$ cat config.mk
export PLATFORM = asap7
export DESIGN_NAME = fix_checksum_check
export DESIGN_NICKNAME = d
export VERILOG_FILES = /design/src/rtl/fix_pkg.sv /design/src/rtl/fix_dec3_parse.sv /design/src/rtl/fix_checksum_check.sv
export SDC_FILE = /design/constraint.sdc
export NUM_CORES = 1
export LEC_CHECK = 0
export ABC_AREA = 1
export ABC_CLOCK_PERIOD_IN_PS = 860
export BUFFER_PORTS_ARGS = -buffer_cell BUFx2_ASAP7_75t_R
export CORE_UTILIZATION = 30
export CORNER = TC
export DETAILED_ROUTE_END_ITERATION = 10
export PLACE_DENSITY = 0.57
export SYNTH_ARGS = -nofsm -noshare
export SYNTH_HDL_FRONTEND = slang
export SYNTH_SLANG_ARGS = --single-unit
export TNS_END_PERCENT = 50
$ cat constraint.sdc
# times in ps, capacitances in fF
create_clock -name clk -period 860 [get_ports clk]
set_input_delay 43 -clock clk [delete_from_list [all_inputs] [get_ports clk]]
set_output_delay 43 -clock clk [all_outputs]
set_load 3 [all_outputs]
$ cat src/rtl/fix_pkg.sv
// rtl/fix_pkg.sv - shared constants, state enum and error codes for the FIX checksum checker
package fix_pkg;

  localparam logic [7:0] SOH_DEFAULT = 8'h01;
  localparam logic [7:0] DIGIT0      = 8'h30;
  localparam logic [7:0] ONE         = 8'h31;
  localparam logic [7:0] EQ          = 8'h3D;
  localparam logic [7:0] START       = 8'h38;

  localparam int MAX_LEN_DEFAULT = 4096;

  typedef enum logic [3:0] {
    IDLE,
    BODY,
    SEEN_SOH,
    SEEN_1,
    SEEN_10,
    DIG0,
    DIG1,
    DIG2,
    TERM,
    REPORT
  } state_t;

  localparam logic [1:0] ERR_NONE     = 2'd0;
  localparam logic [1:0] ERR_MISMATCH = 2'd1;
  localparam logic [1:0] ERR_FORMAT   = 2'd2;
  localparam logic [1:0] ERR_LENGTH   = 2'd3;

endpackage

$ cat src/rtl/fix_dec3_parse.sv
// rtl/fix_dec3_parse.sv - three-digit ASCII decimal accumulator with digit-valid flag
module fix_dec3_parse
  import fix_pkg::*;
(
  input  logic       clk,
  input  logic       rst,
  input  logic       clr,
  input  logic       en,
  input  logic [7:0] data,
  output logic [9:0] val,
  output logic       digit_ok
);

  logic [7:0] digit;

  assign digit_ok = (data >= DIGIT0) && (data <= DIGIT0 + 8'd9);
  assign digit    = data - DIGIT0;

  // Three digits never exceed 999, so 10 bits hold the full value.
  always_ff @(posedge clk or negedge rst) begin
    if (!rst) begin
      val <= '0;
    end else if (clr) begin
      val <= '0;
    end else if (en && digit_ok) begin
      val <= val * 10'd10 + {2'b00, digit};
    end
  end

endmodule

$ cat src/rtl/fix_checksum_check.sv
// rtl/fix_checksum_check.sv - receive-side FIX checksum verifier; FIX_CKSUM_STATS_EN adds pass/fail counters
module fix_checksum_check
  import fix_pkg::*;
#(
  parameter logic [7:0] SOH     = SOH_DEFAULT,
  parameter int         MAX_LEN = MAX_LEN_DEFAULT
) (
  input  logic        clk,
  input  logic        rst,
  input  logic [7:0]  data_i,
  input  logic        valid_i,
  input  logic        start_i,
  output logic        busy_o,
  output logic        done_o,
  output logic        pass_o,
  output logic [1:0]  err_o,
  output logic [7:0]  calc_checksum_o,
  output logic [7:0]  rcv_checksum_o,
  output logic [15:0] pass_cnt_o,
  output logic [15:0] fail_cnt_o
);

  localparam int LW = $clog2(MAX_LEN + 1);

  state_t        state;
  logic [7:0]    sum;
  logic [7:0]    snap;
  logic [LW-1:0] len;
  logic [7:0]    sum_add;
  logic [9:0]    val;
  logic          digit_ok;
  logic          in_digits;
  logic          dec_clr;
  logic          dec_en;
  logic          rep;
  logic [1:0]    rep_err;

  assign sum_add   = sum + data_i;
  assign busy_o    = (state != IDLE) && (state != REPORT);
  assign in_digits = (state == DIG0) || (state == DIG1) || (state == DIG2);

  // The accumulator must survive idle cycles while waiting for the terminator.
  assign dec_clr = !(in_digits || state == TERM);
  assign dec_en  = valid_i && !start_i && !rep && in_digits;

  fix_dec3_parse u_dec (
    .clk      (clk),
    .rst      (rst),
    .clr      (dec_clr),
    .en       (dec_en),
    .data     (data_i),
    .val      (val),
    .digit_ok (digit_ok)
  );

  always_comb begin
    rep     = 1'b0;
    rep_err = ERR_NONE;
    if (valid_i && !start_i && busy_o) begin
      if (len == LW'(MAX_LEN)) begin
        rep     = 1'b1;
        rep_err = ERR_LENGTH;
      end else if (in_digits) begin
        if (!digit_ok) begin
          rep     = 1'b1;
          rep_err = ERR_FORMAT;
        end
      end else if (state == TERM) begin
        rep = 1'b1;
        if (data_i != SOH || val > 10'd255) rep_err = ERR_FORMAT;
        else if (val[7:0] == sum)            rep_err = ERR_NONE;
        else                                 rep_err = ERR_MISMATCH;
      end
    end
  end

  always_ff @(posedge clk or negedge rst) begin
    if (!rst) begin
      state           <= IDLE;
      sum             <= '0;
      snap            <= '0;
      len             <= '0;
      done_o          <= 1'b0;
      pass_o          <= 1'b0;
      err_o           <= ERR_NONE;
      calc_checksum_o <= '0;
      rcv_checksum_o  <= '0;
    end else begin
      done_o <= 1'b0;
      if (state == REPORT) begin
        state <= IDLE;
      end else if (valid_i) begin
        if (start_i) begin
          // A start byte always begins a fresh message, silently abandoning any other.
          sum   <= data_i;
          len   <= LW'(1);
          state <= BODY;
        end else if (rep) begin
          state           <= REPORT;
          done_o          <= 1'b1;
          pass_o          <= (rep_err == ERR_NONE);
          err_o           <= rep_err;
          calc_checksum_o <= sum;
          rcv_checksum_o  <= val[7:0];
        end else if (state != IDLE) begin
          len <= len + LW'(1);
          case (state)
            BODY: begin
              sum <= sum_add;
              if (data_i == SOH) begin
                snap  <= sum_add;
                state <= SEEN_SOH;
              end
            end
            SEEN_SOH: begin
              sum <= sum_add;
              if (data_i == ONE)      state <= SEEN_1;
              else if (data_i == SOH) snap  <= sum_add;
              else                    state <= BODY;
            end
            SEEN_1: begin
              sum <= sum_add;
              if (data_i == DIGIT0) begin
                state <= SEEN_10;
              end else if (data_i == SOH) begin
                snap  <= sum_add;
                state <= SEEN_SOH;
              end else begin
                state <= BODY;
              end
            end
            SEEN_10: begin
              if (data_i == EQ) begin
                sum   <= snap;
                state <= DIG0;
              end else if (data_i == SOH) begin
                sum   <= sum_add;
                snap  <= sum_add;
                state <= SEEN_SOH;
              end else begin
                sum   <= sum_add;
                state <= BODY;
              end
            end
            DIG0:    state <= DIG1;
            DIG1:    state <= DIG2;
            DIG2:    state <= TERM;
            default: state <= IDLE;
          endcase
        end
      end
    end
  end

`ifdef FIX_CKSUM_STATS_EN
  logic [15:0] pass_cnt;
  logic [15:0] fail_cnt;

  always_ff @(posedge clk or negedge rst) begin
    if (!rst) begin
      pass_cnt <= '0;
      fail_cnt <= '0;
    end else if (done_o) begin
      if (pass_o) begin
        if (pass_cnt != 16'hFFFF) pass_cnt <= pass_cnt + 16'd1;
      end else begin
        if (fail_cnt != 16'hFFFF) fail_cnt <= fail_cnt + 16'd1;
      end
    end
  end

  assign pass_cnt_o = pass_cnt;
  assign fail_cnt_o = fail_cnt;
`else
  assign pass_cnt_o = '0;
  assign fail_cnt_o = '0;
`endif

endmodule

==> results.cfg, run 1 <==
[power_and_ir_drop]
power_density_nw_per_um2 = 3840
leakage_nw = 57.2
peakVddDrop_mv = 1.16

[grt]
grt_use_total_pct = 5.65
grt_pass1_vias = 4386
gr-total-overflow = 0
grt_pass1_wl_mm = 2.21
grt_max_degree = 64

[floorplanning]
dieHeight_microns = 17.7
num_rows = 57
start_util_pct = 30.7
ios = 65
die_x_microns = 17.7
core_sq_um = 240
dieArea_sq_um = 312

[sta]
relSlewSlack_pct = 35.2
finalClockSkew_ps = 4.11
slew_viol_final = 0
rsz0062_at_grt = no
worst_pin_slew_ps = 207
finalSetupViolCount = 0
clock.fmax_mhz = 1980
period_needed_ps = 506
fin_crit_sh_pct = 58.8
tns_ps = 0
layout_setup_ws_ps = 354
hold_viol = 0

[clock_tree]
post-cts-setup-buffer-count = 0
clkTransAtPathRegs_ps = 24
clockBufferDepth = 2
insertion_delay_ps = 64
cts_max_level = 3
cts_tree = built
ctsResizeCount = 0
numCtsBuffers = 9
cts_hold_buffers = 0
clock-sinks = 63
clockRootBuffer = BUFx4

[critical_path]
cpPeakStageDelay_ps = 111
timing.rr.end = sum[6]$_DFFE_PN0P_
critical_path.cell_chain = NAND2x2 -> NOR2x2 -> INVx2 -> AND2x4 -> AND3x1 -> INVx3 -> OAI21x1 -> INVx1 -> AO21x1 -> NAND2x1
reg2reg_from = state[0]$_DFFE_PN0P_
regToRegSetupSlack_ps = 354
r2r_cells = 10
cp_top_family = buffers and inverters
start_kind = flop
path_max_fanout = 21
crit_path_end_kind = flop
crit_buf_inv = 3
cp_slowest_cell = INVx1
cp.required_ps = 907
cp.arrival_ps = 552
worstSetupPathType = reg -> reg

[synthesis]
avgSynthCellArea_sq_um = 0.125
synthFlopType = DFFASRHQNx1
postSynthCellCount = 588
synth_warnings = 1
syn-cell-area_sq_um = 73.6
synth.yosys.seq_area_share_pct = 32.4
netlist-cell-type-count = 43
ys_ff_latch = 63
async_flop_share_pct = 100

[min_path]
holdPathEnd = u_dec.val[0]$_DFFE_PN0P_
whs_path_depth = 2
hold_path_startpoint = data_i[0]
hp-class = in -> reg

[route]
via_per_inst = 6.10
dr_total_vias = 4804
first_iter_violations = 125
first_pass_iters = 3
drc = 0
drt-total-wl_mm = 1.39
ant_nets = 0
wl_per_cell_microns = 1.77

[finish]
finish.instance_area_sq_um = 80.0
diodes = 0
fin_nets = 688
syn2layout_area_growth_pct = 8.62
drive_above_1_share_pct = 21.7

[placement]
dpl_cell_area_sq_um = 78.2
globalplace.congestion = 0.553
portBuffers = 32
dp_slack_ps = 318
hpwl_mm = 1.05

[job]
maxCapViolations = 0

[outcome]
status = finished clean
==> per-layer routing <==
metal	track usage [%]	routed length, microns
M2	13.3	583
M6	0	0
M3	10.7	648
M7	0	0
M4	2.25	112
M5	1.50	46
==> placed cells by master (no fill, tap or decap), types with 2 or more instances in the layout <==
cell type / Yosys / layout
XOR2x1: 2 / 2
INVx3: 2 / 4
AO22x1: 2 / 2
NOR2x2: 4 / 4
TIELOx1: 1 / 32
OAI21x1: 36 / 36
AO22x2: 8 / 8
AND4x1: 2 / 2
AND3x1: 23 / 23
DFFASRHQNx1: 63 / 63
XOR2x2: 25 / 25
OR3x1: 19 / 19
AND2x2: 12 / 12
NAND3x1: 2 / 2
FAx1: 8 / 8
NAND2x2: 3 / 3
AO21x1: 53 / 53
AOI211x1: 2 / 2
INVx1: 90 / 90
MAJx2: 2 / 2
XNOR2x2: 14 / 14
BUFx2: 40 / 32
AND2x4: 3 / 3
NOR2x1: 60 / 60
AND5x1: 3 / 3
OA21x2: 14 / 14
NAND2x1: 46 / 46
TIEHIx1: 1 / 63
INVx2: 5 / 5
BUFx4: 0 / 9
AOI21x1: 17 / 17
INVx6: 0 / 2
==> worst max-delay path by stage <==
stage,end,cells after the start,slack [ps],startpoint
6_report,sum[6]$_DFFE_PN0P_,10,354,state[0]$_DFFE_PN0P_
5_1_grt,sum[6]$_DFFE_PN0P_,10,334,state[0]$_DFFE_PN0P_
4_1_cts,sum[6]$_DFFE_PN0P_,10,357,state[0]$_DFFE_PN0P_
3_5_place_dp,len[3]$_DFFE_PN0P_,8,318,start_i
3_3_place_gp,len[3]$_DFFE_PN0P_,8,323,start_i
2_1_floorplan,u_dec.val[8]$_DFFE_PN0P_,12,460,u_dec.val[1]$_DFFE_PN0P_
==> logic make-up (layout without fill, tap and decap cells) <==
logic type	after synthesis	in the layout	synth area share (%)
flops	63	63	32.4
buf+inv	154	146	13.1
other cells	2	95	0.119
xor+xnor	42	42	9.21
fa+ha+maj	10	10	2.57
simple gates	181	181	22.9
compound gates	136	136	19.7
==> report_power, final <==
group / leakage, nW / internal (mW) / switching [mW] / total [mW]
logic: 45.5 / 0.0688 / 0.0797 / 0.149
clock network: 2.21 / 0.0308 / 0.0367 / 0.0675
registers: 9.46 / 0.0714 / 0.0194 / 0.0908
==> synthesized netlist by cell type, drive strengths merged (17+ instances only) <==
cell type	n	area [sq um]
BUF	57	5.25
OAI21	36	4.20
AND3	24	2.22
AO21	54	4.74
DFFASRHQN	63	23.9
NAND2	49	4.46
XOR2	27	4.36
AOI21	17	1.98
INV	97	4.37
NOR2	64	5.83
OR3	20	1.76
==> final cells by class <==
class | count | area [sq um]
inverters | 97 | 4.37
repair buffers | 33 | 2.42
well taps | 114 | 3.32
flip-flops and latches | 63 | 23.9
tie cells | 95 | 4.16
clock buffers | 11 | 1.30
multi-input cells | 369 | 40.0
clock inverters | 5 | 0.481
fillers | 1217 | 160
==> flip-flops by register name, indices dropped and copies added (netlist names), 2 cells and up <==
| register | cells |
|---|---|
| calc_checksum_o | 8 |
| err_o | 2 |
| len | 13 |
| rcv_checksum_o | 8 |
| snap | 8 |
| state | 4 |
| sum | 8 |
| u_dec.val | 10 |
==> stage by stage <==
stage / cells / hold WS [ps] / power (mW) / utilization (%)
2_1_floorplan: 681 / 21.8 / 0.229 / -
3_3_place_gp: 771 / 57.0 / 0.241 / 32.6
3_5_place_dp: 771 / 57.0 / 0.241 / 32.6
4_1_cts: 787 / 12.2 / 0.309 / 33.3
5_1_grt: 787 / 11.1 / 0.321 / 33.3
6_report: 787 / 15.1 / 0.307 / 33.3
(Power assumes the default switching activity.)
==> run 2, diff against run 1 <==
- ABC_AREA: 1 -> 0
- ABC_CLOCK_PERIOD_IN_PS: 860 -> 520
- clock period: 860 -> 520 ps (I/O delays scaled with it)
==> run 2 against run 1 <==
Effect of this change:
- non-clock buffer count rose by 17
- register-to-register slack worse by 300 ps
- clock power increased by 75%
- sequential power increased to 2.6 times the previous value
- via count grew 7.9%
- critical path type unchanged
- critical endpoint is now u_dec.val[8]$_DFFE_PN0P_
==> results.cfg, run 2 <==
[floorplanning]
die_x_microns = 17.6
core_sq_um = 240
dieHeight_microns = 17.6
dieArea_sq_um = 311
ios = 65
num_rows = 57
start_util_pct = 30.6

[grt]
grt_pass1_wl_mm = 2.41
grt_max_degree = 40
grt_pass1_vias = 4658
gr-total-overflow = 0
grt_use_total_pct = 6.13

[synthesis]
synth.yosys.seq_area_share_pct = 32.5
ys_top_cells_by_count = BUFx2, DFFASRHQNx1, INVx1, OA21x2, NAND2x1
syn-cell-area_sq_um = 73.4
async_flop_share_pct = 100
synthTopCellsByArea = DFFASRHQNx1, OA21x2, BUFx2, XNOR2x2, NAND2x1
synth_top_area_cell = DFFASRHQNx1
yosysTopAreaCellShare_pct = 32.5
postSynthCellCount = 563
netlist-cell-type-count = 42
avgSynthCellArea_sq_um = 0.130
synth_warnings = 1
ys_ff_latch = 63
synthFlopType = DFFASRHQNx1

[clock_tree]
post-cts-setup-buffer-count = 0
clock-sinks = 63
insertion_delay_ps = 64
clockBufferDepth = 2
ctsResizeCount = 0
numCtsBuffers = 9
clockRootBuffer = BUFx4
cts_tree = built
clkTransAtPathRegs_ps = 22
cts_hold_buffers = 2
cts_max_level = 3

[critical_path]
r2r_cells = 12
crit_path_end_kind = flop
cp.required_ps = 565
reg2reg_from = u_dec.val[2]$_DFFE_PN0P_
path_max_fanout = 7
cp.arrival_ps = 513
timing.rr.end = u_dec.val[8]$_DFFE_PN0P_
start_kind = flop
regToRegSetupSlack_ps = 51
worstSetupPathType = reg -> reg

[sta]
worst_pin_slew_ps = 193
finalClockSkew_ps = 5.50
slew_viol_final = 0
fin_crit_sh_pct = 90.1
finalSetupViolCount = 0
relSlewSlack_pct = 39.7
hold_viol = 0
clock.fmax_mhz = 2130
period_needed_ps = 469
tns_ps = 0
rsz0062_at_grt = no

[finish]
max_flop_register = len
fin_nets = 667
syn2layout_area_growth_pct = 10.6
largest_reg_flops = 13
drive_above_1_share_pct = 32.2
final_cell_mix = DFFASRHQNx1, TIEHIx1, INVx1, OA21x2, NAND2x1
instances_no_fill = 766
reg.largest.list = len (13), u_dec.val (10)
diodes = 0

[power_and_ir_drop]
power_density_nw_per_um2 = 10300
leakage_nw = 58.2
peakVddDrop_mv = 3.82

[route]
via_per_inst = 6.77
dr_total_vias = 5183
wl_per_cell_microns = 2.00
ant_nets = 0
first_iter_violations = 156
drc = 0
drt-total-wl_mm = 1.53
first_pass_iters = 4

[job]
maxCapViolations = 0

[placement]
placed_cells = 748
hpwl_mm = 1.19
globalplace.congestion = 0.556
portBuffers = 32

[min_path]
hp-class = in -> async

[outcome]
status = finished clean
## run 2: final cells by class
| class | count | area (sq um) |
|---|---|---|
| sequential | 63 | 23.9 |
| clock inverter | 3 | 0.262 |
| inverter | 58 | 2.54 |
| tap | 114 | 3.32 |
| timing repair buffer | 50 | 3.88 |
| multi-input combinational | 370 | 41.5 |
| fill | 1175 | 159 |
| tie | 95 | 4.16 |
| clock buffer | 13 | 1.68 |
## run 2: kinds of logic (layout without fill, tap and decap cells)
logic type	count (synthesis)	in the layout	synth area share, %
AO/OA/AOI/OAI	158	158	24.2
XOR/XNOR	45	45	9.85
adder cells (fa/ha/maj)	11	11	2.76
buffers and inverters	128	124	10.9
flip-flops	63	63	32.5
other	2	95	0.119
AND/OR/NAND/NOR	156	156	19.7
## run 2: how the worst max path moves through the flow
| stage | startpoint | endpoint | cells after the start |
|---|---|---|---|
| finish | u_dec.val[2]$_DFFE_PN0P_ | u_dec.val[8]$_DFFE_PN0P_ | 12 |
| global route | u_dec.val[2]$_DFFE_PN0P_ | u_dec.val[8]$_DFFE_PN0P_ | 12 |
| CTS | u_dec.val[2]$_DFFE_PN0P_ | u_dec.val[8]$_DFFE_PN0P_ | 12 |
| detailed placement | u_dec.val[2]$_DFFE_PN0P_ | u_dec.val[8]$_DFFE_PN0P_ | 12 |
| global placement | u_dec.val[2]$_DFFE_PN0P_ | u_dec.val[8]$_DFFE_PN0P_ | 12 |
| floorplan | u_dec.val[1]$_DFFE_PN0P_ | u_dec.val[8]$_DFFE_PN0P_ | 13 |
## run 2: power breakdown
group          switching [mW]  leakage [nW]  internal, mW  total, mW
registers              0.0452          10.7         0.187      0.232
logic                   0.243          45.1         0.239      0.482
clock network          0.0555          2.47        0.0626      0.118
total                   0.343          58.2         0.489      0.832
## run 2: critical path, cell delays in order (launching register included)
cell and delay (ps):
DFFASRHQNx1 87, NOR2x1 25, AND2x2 27, FAx1 40, XNOR2x2 49, OR3x1 31
AND2x2 24, OA33x2 36, OA21x2 30, AND2x2 23, FAx1 23, XNOR2x2 42
OAI21x1 12
## run 2: metrics by stage
step | hold WS [ps] | util, % | worst slack [ps] | instance area, sq um | power [mW]
detailed placement | 56.9 | 32.9 | 50.8 | 79.1 | 0.718
CTS | 8.03 | 33.8 | 52.0 | 81.2 | 0.836
global placement | 56.6 | 32.9 | 57.5 | 79.1 | 0.718
finish | 8.99 | 33.8 | 51.3 | 81.2 | 0.832
floorplan | 4.84 | - | 24.3 | 77.5 | 0.654
global route | 6.99 | 33.8 | 37.1 | 81.2 | 0.868
## run 2: layer usage
metal,GRT usage (%),routed length [microns],vias to the layer above
M1,-,-,1937
M3,11.3,701,280
M4,2.10,148,44
M2,15.3,642,2922
M5,1.48,41,0
M7,0,0,-
M6,0,0,0
==> run 3, diff against run 2 <==
- CTS_BUF_LIST: unset -> BUFx4_ASAP7_75t_R BUFx8_ASAP7_75t_R
==> run 3 against run 2 <==
Effect of this change:
- sequential cell count unchanged
- setup slack worse by 0.20 ps
- global-route usage about the same
- combinational power about the same
- critical path depth unchanged
- clock-buffer cell count down 2
- wire length up 0.33%
- sequential power about the same
- power down 1.7%
- hold slack better by 0.12 ps
- clock skew about the same
==> results.cfg, run 3 (synthesis gave the netlist of run 2 again) <==
[clock_tree]
clock-sinks = 63
insertion_delay_ps = 64
cts_max_level = 3
cts_tree = built
numCtsBuffers = 9
clkTransAtPathRegs_ps = 23
clockRootBuffer = BUFx4
post-cts-setup-buffer-count = 0
clockBufferDepth = 2

[critical_path]
cp.arrival_ps = 514
worstSetupPathType = reg -> reg
cp.required_ps = 565
start_kind = flop
path_max_fanout = 7
crit_path_end_kind = flop

[sta]
worst_pin_slew_ps = 193
hold_viol = 0
tns_ps = 0
finalClockSkew_ps = 5.48
fin_crit_sh_pct = 90.2
clock.fmax_mhz = 2130
slew_viol_final = 0
finalSetupViolCount = 0
layout_setup_ws_ps = 51.1
rsz0062_at_grt = no
period_needed_ps = 469
relSlewSlack_pct = 39.8

[floorplanning]
dieHeight_microns = 17.6
start_util_pct = 30.6
ios = 65
core_sq_um = 240
dieArea_sq_um = 311
num_rows = 57
die_x_microns = 17.6

[power_and_ir_drop]
switching_share_pct = 42.0
combPwrFrac_pct = 58.9
power.share.clock_pct = 12.6
leakage_nw = 57.7
total_power_mw = 0.818
p_switching_mw = 0.344
p_int_mw = 0.474
seqPwrFrac_pct = 28.4
peakVddDrop_mv = 3.43
power_density_nw_per_um2 = 10100

[route]
via_per_inst = 6.74
ant_nets = 0
first_iter_violations = 156
drt-total-wl_mm = 1.54
dr_total_vias = 5161
wl_per_cell_microns = 2.01
drc = 0
first_pass_iters = 4

[grt]
gr-total-overflow = 0
grt_use_total_pct = 6.14
grt_pass1_vias = 4678
grt_pass1_wl_mm = 2.42
grt_max_degree = 40

[job]
maxCapViolations = 0

[finish]
drive_above_1_share_pct = 32.2
final_util_pct = 33.7
fin_nets = 667
max_flop_register = len
diodes = 0
reg.largest.list = len (13), u_dec.val (10)
final_cell_mix = DFFASRHQNx1, TIEHIx1, INVx1, OA21x2, NAND2x1
largest_reg_flops = 13
syn2layout_area_growth_pct = 10.2

[placement]
globalplace.congestion = 0.556
hpwl_mm = 1.19
portBuffers = 32
dp_slack_ps = 50.8

[outcome]
status = finished clean

[min_path]
hp-class = in -> async
run 3: cell count changes in the layout (fill, tap and decap cells not counted), sizes merged:
cell  delta
BUF      -2
INV      +2
run 3: path summary, 6_finish.rpt:
kind / end / cells after the start / startpoint / slack, ps
setup / recovery: u_dec.val[8]$_DFFE_PN0P_ / 12 / u_dec.val[2]$_DFFE_PN0P_ / 51
hold / removal: snap[2]$_DFFE_PN0P_ / 2 / rst / 9
setup reg to reg: u_dec.val[8]$_DFFE_PN0P_ / 12 / u_dec.val[2]$_DFFE_PN0P_ / 51
hold reg to reg: pass_o$_DFFE_PN0P_ / 1 / pass_o$_DFFE_PN0P_ / 56
max in group asynchronous: len[1]$_DFFE_PN0P_ / 3 / rst / 387
min in group clk: u_dec.val[1]$_DFFE_PN0P_ / 3 / data_i[1] / 10
run 3: critical path, stage by stage, from the launching register on:
cell	delay, ps
DFFASRHQNx1	87
NOR2x1	26
AND2x2	27
FAx1	40
XNOR2x2	49
OR3x1	31
AND2x2	24
OA33x2	36
OA21x2	30
AND2x2	23
FAx1	23
XNOR2x2	42
OAI21x1	12
run 3: power by group through the flow:
stage,logic (mW),clock network [mW],registers (mW)
detailed placement,0.481,0,0.237
global route,0.506,0.110,0.237
floorplan,0.435,0,0.218
global placement,0.481,0,0.236
CTS,0.483,0.105,0.233
finish,0.482,0.103,0.232
run 3: layout make-up:
| cell class | instances | area [sq um] |
|---|---|---|
| well taps | 114 | 3.32 |
| tie cells | 95 | 4.16 |
| multi-input cells | 370 | 41.5 |
| repair buffers | 50 | 3.88 |
| clock inverters | 5 | 0.379 |
| inverters | 58 | 2.54 |
| flip-flops and latches | 63 | 23.9 |
| fillers | 1173 | 159 |
| clock buffers | 11 | 1.27 |
run 3: stage by stage:
stage               cell area (sq um)  hold slack [ps]  instances
floorplan                        77.5             4.84        656
global placement                 79.1             56.6        748
detailed placement               79.1             56.9        748
CTS                              80.9             7.74        766
global route                     80.9             7.07        766
finish                           80.9             9.10        766
run 3: per-layer routing:
layer	global-route usage, %	up-vias	wire (microns)
M7	0	-	0
M4	2.11	42	143
M6	0	0	0
M1	-	1937	-
M5	1.55	0	45
M3	11.2	273	701
M2	15.3	2909	649
run 3: repair_timing:
| item | 4_1_cts | 5_1_grt |
|---|---|---|
| hold buffers | 2 | 0 |
| hold endpoints to repair | 13 | 0 |
| resized for setup | 0 | 0 |
| endpoints found under the setup margin | 0 | 0 |
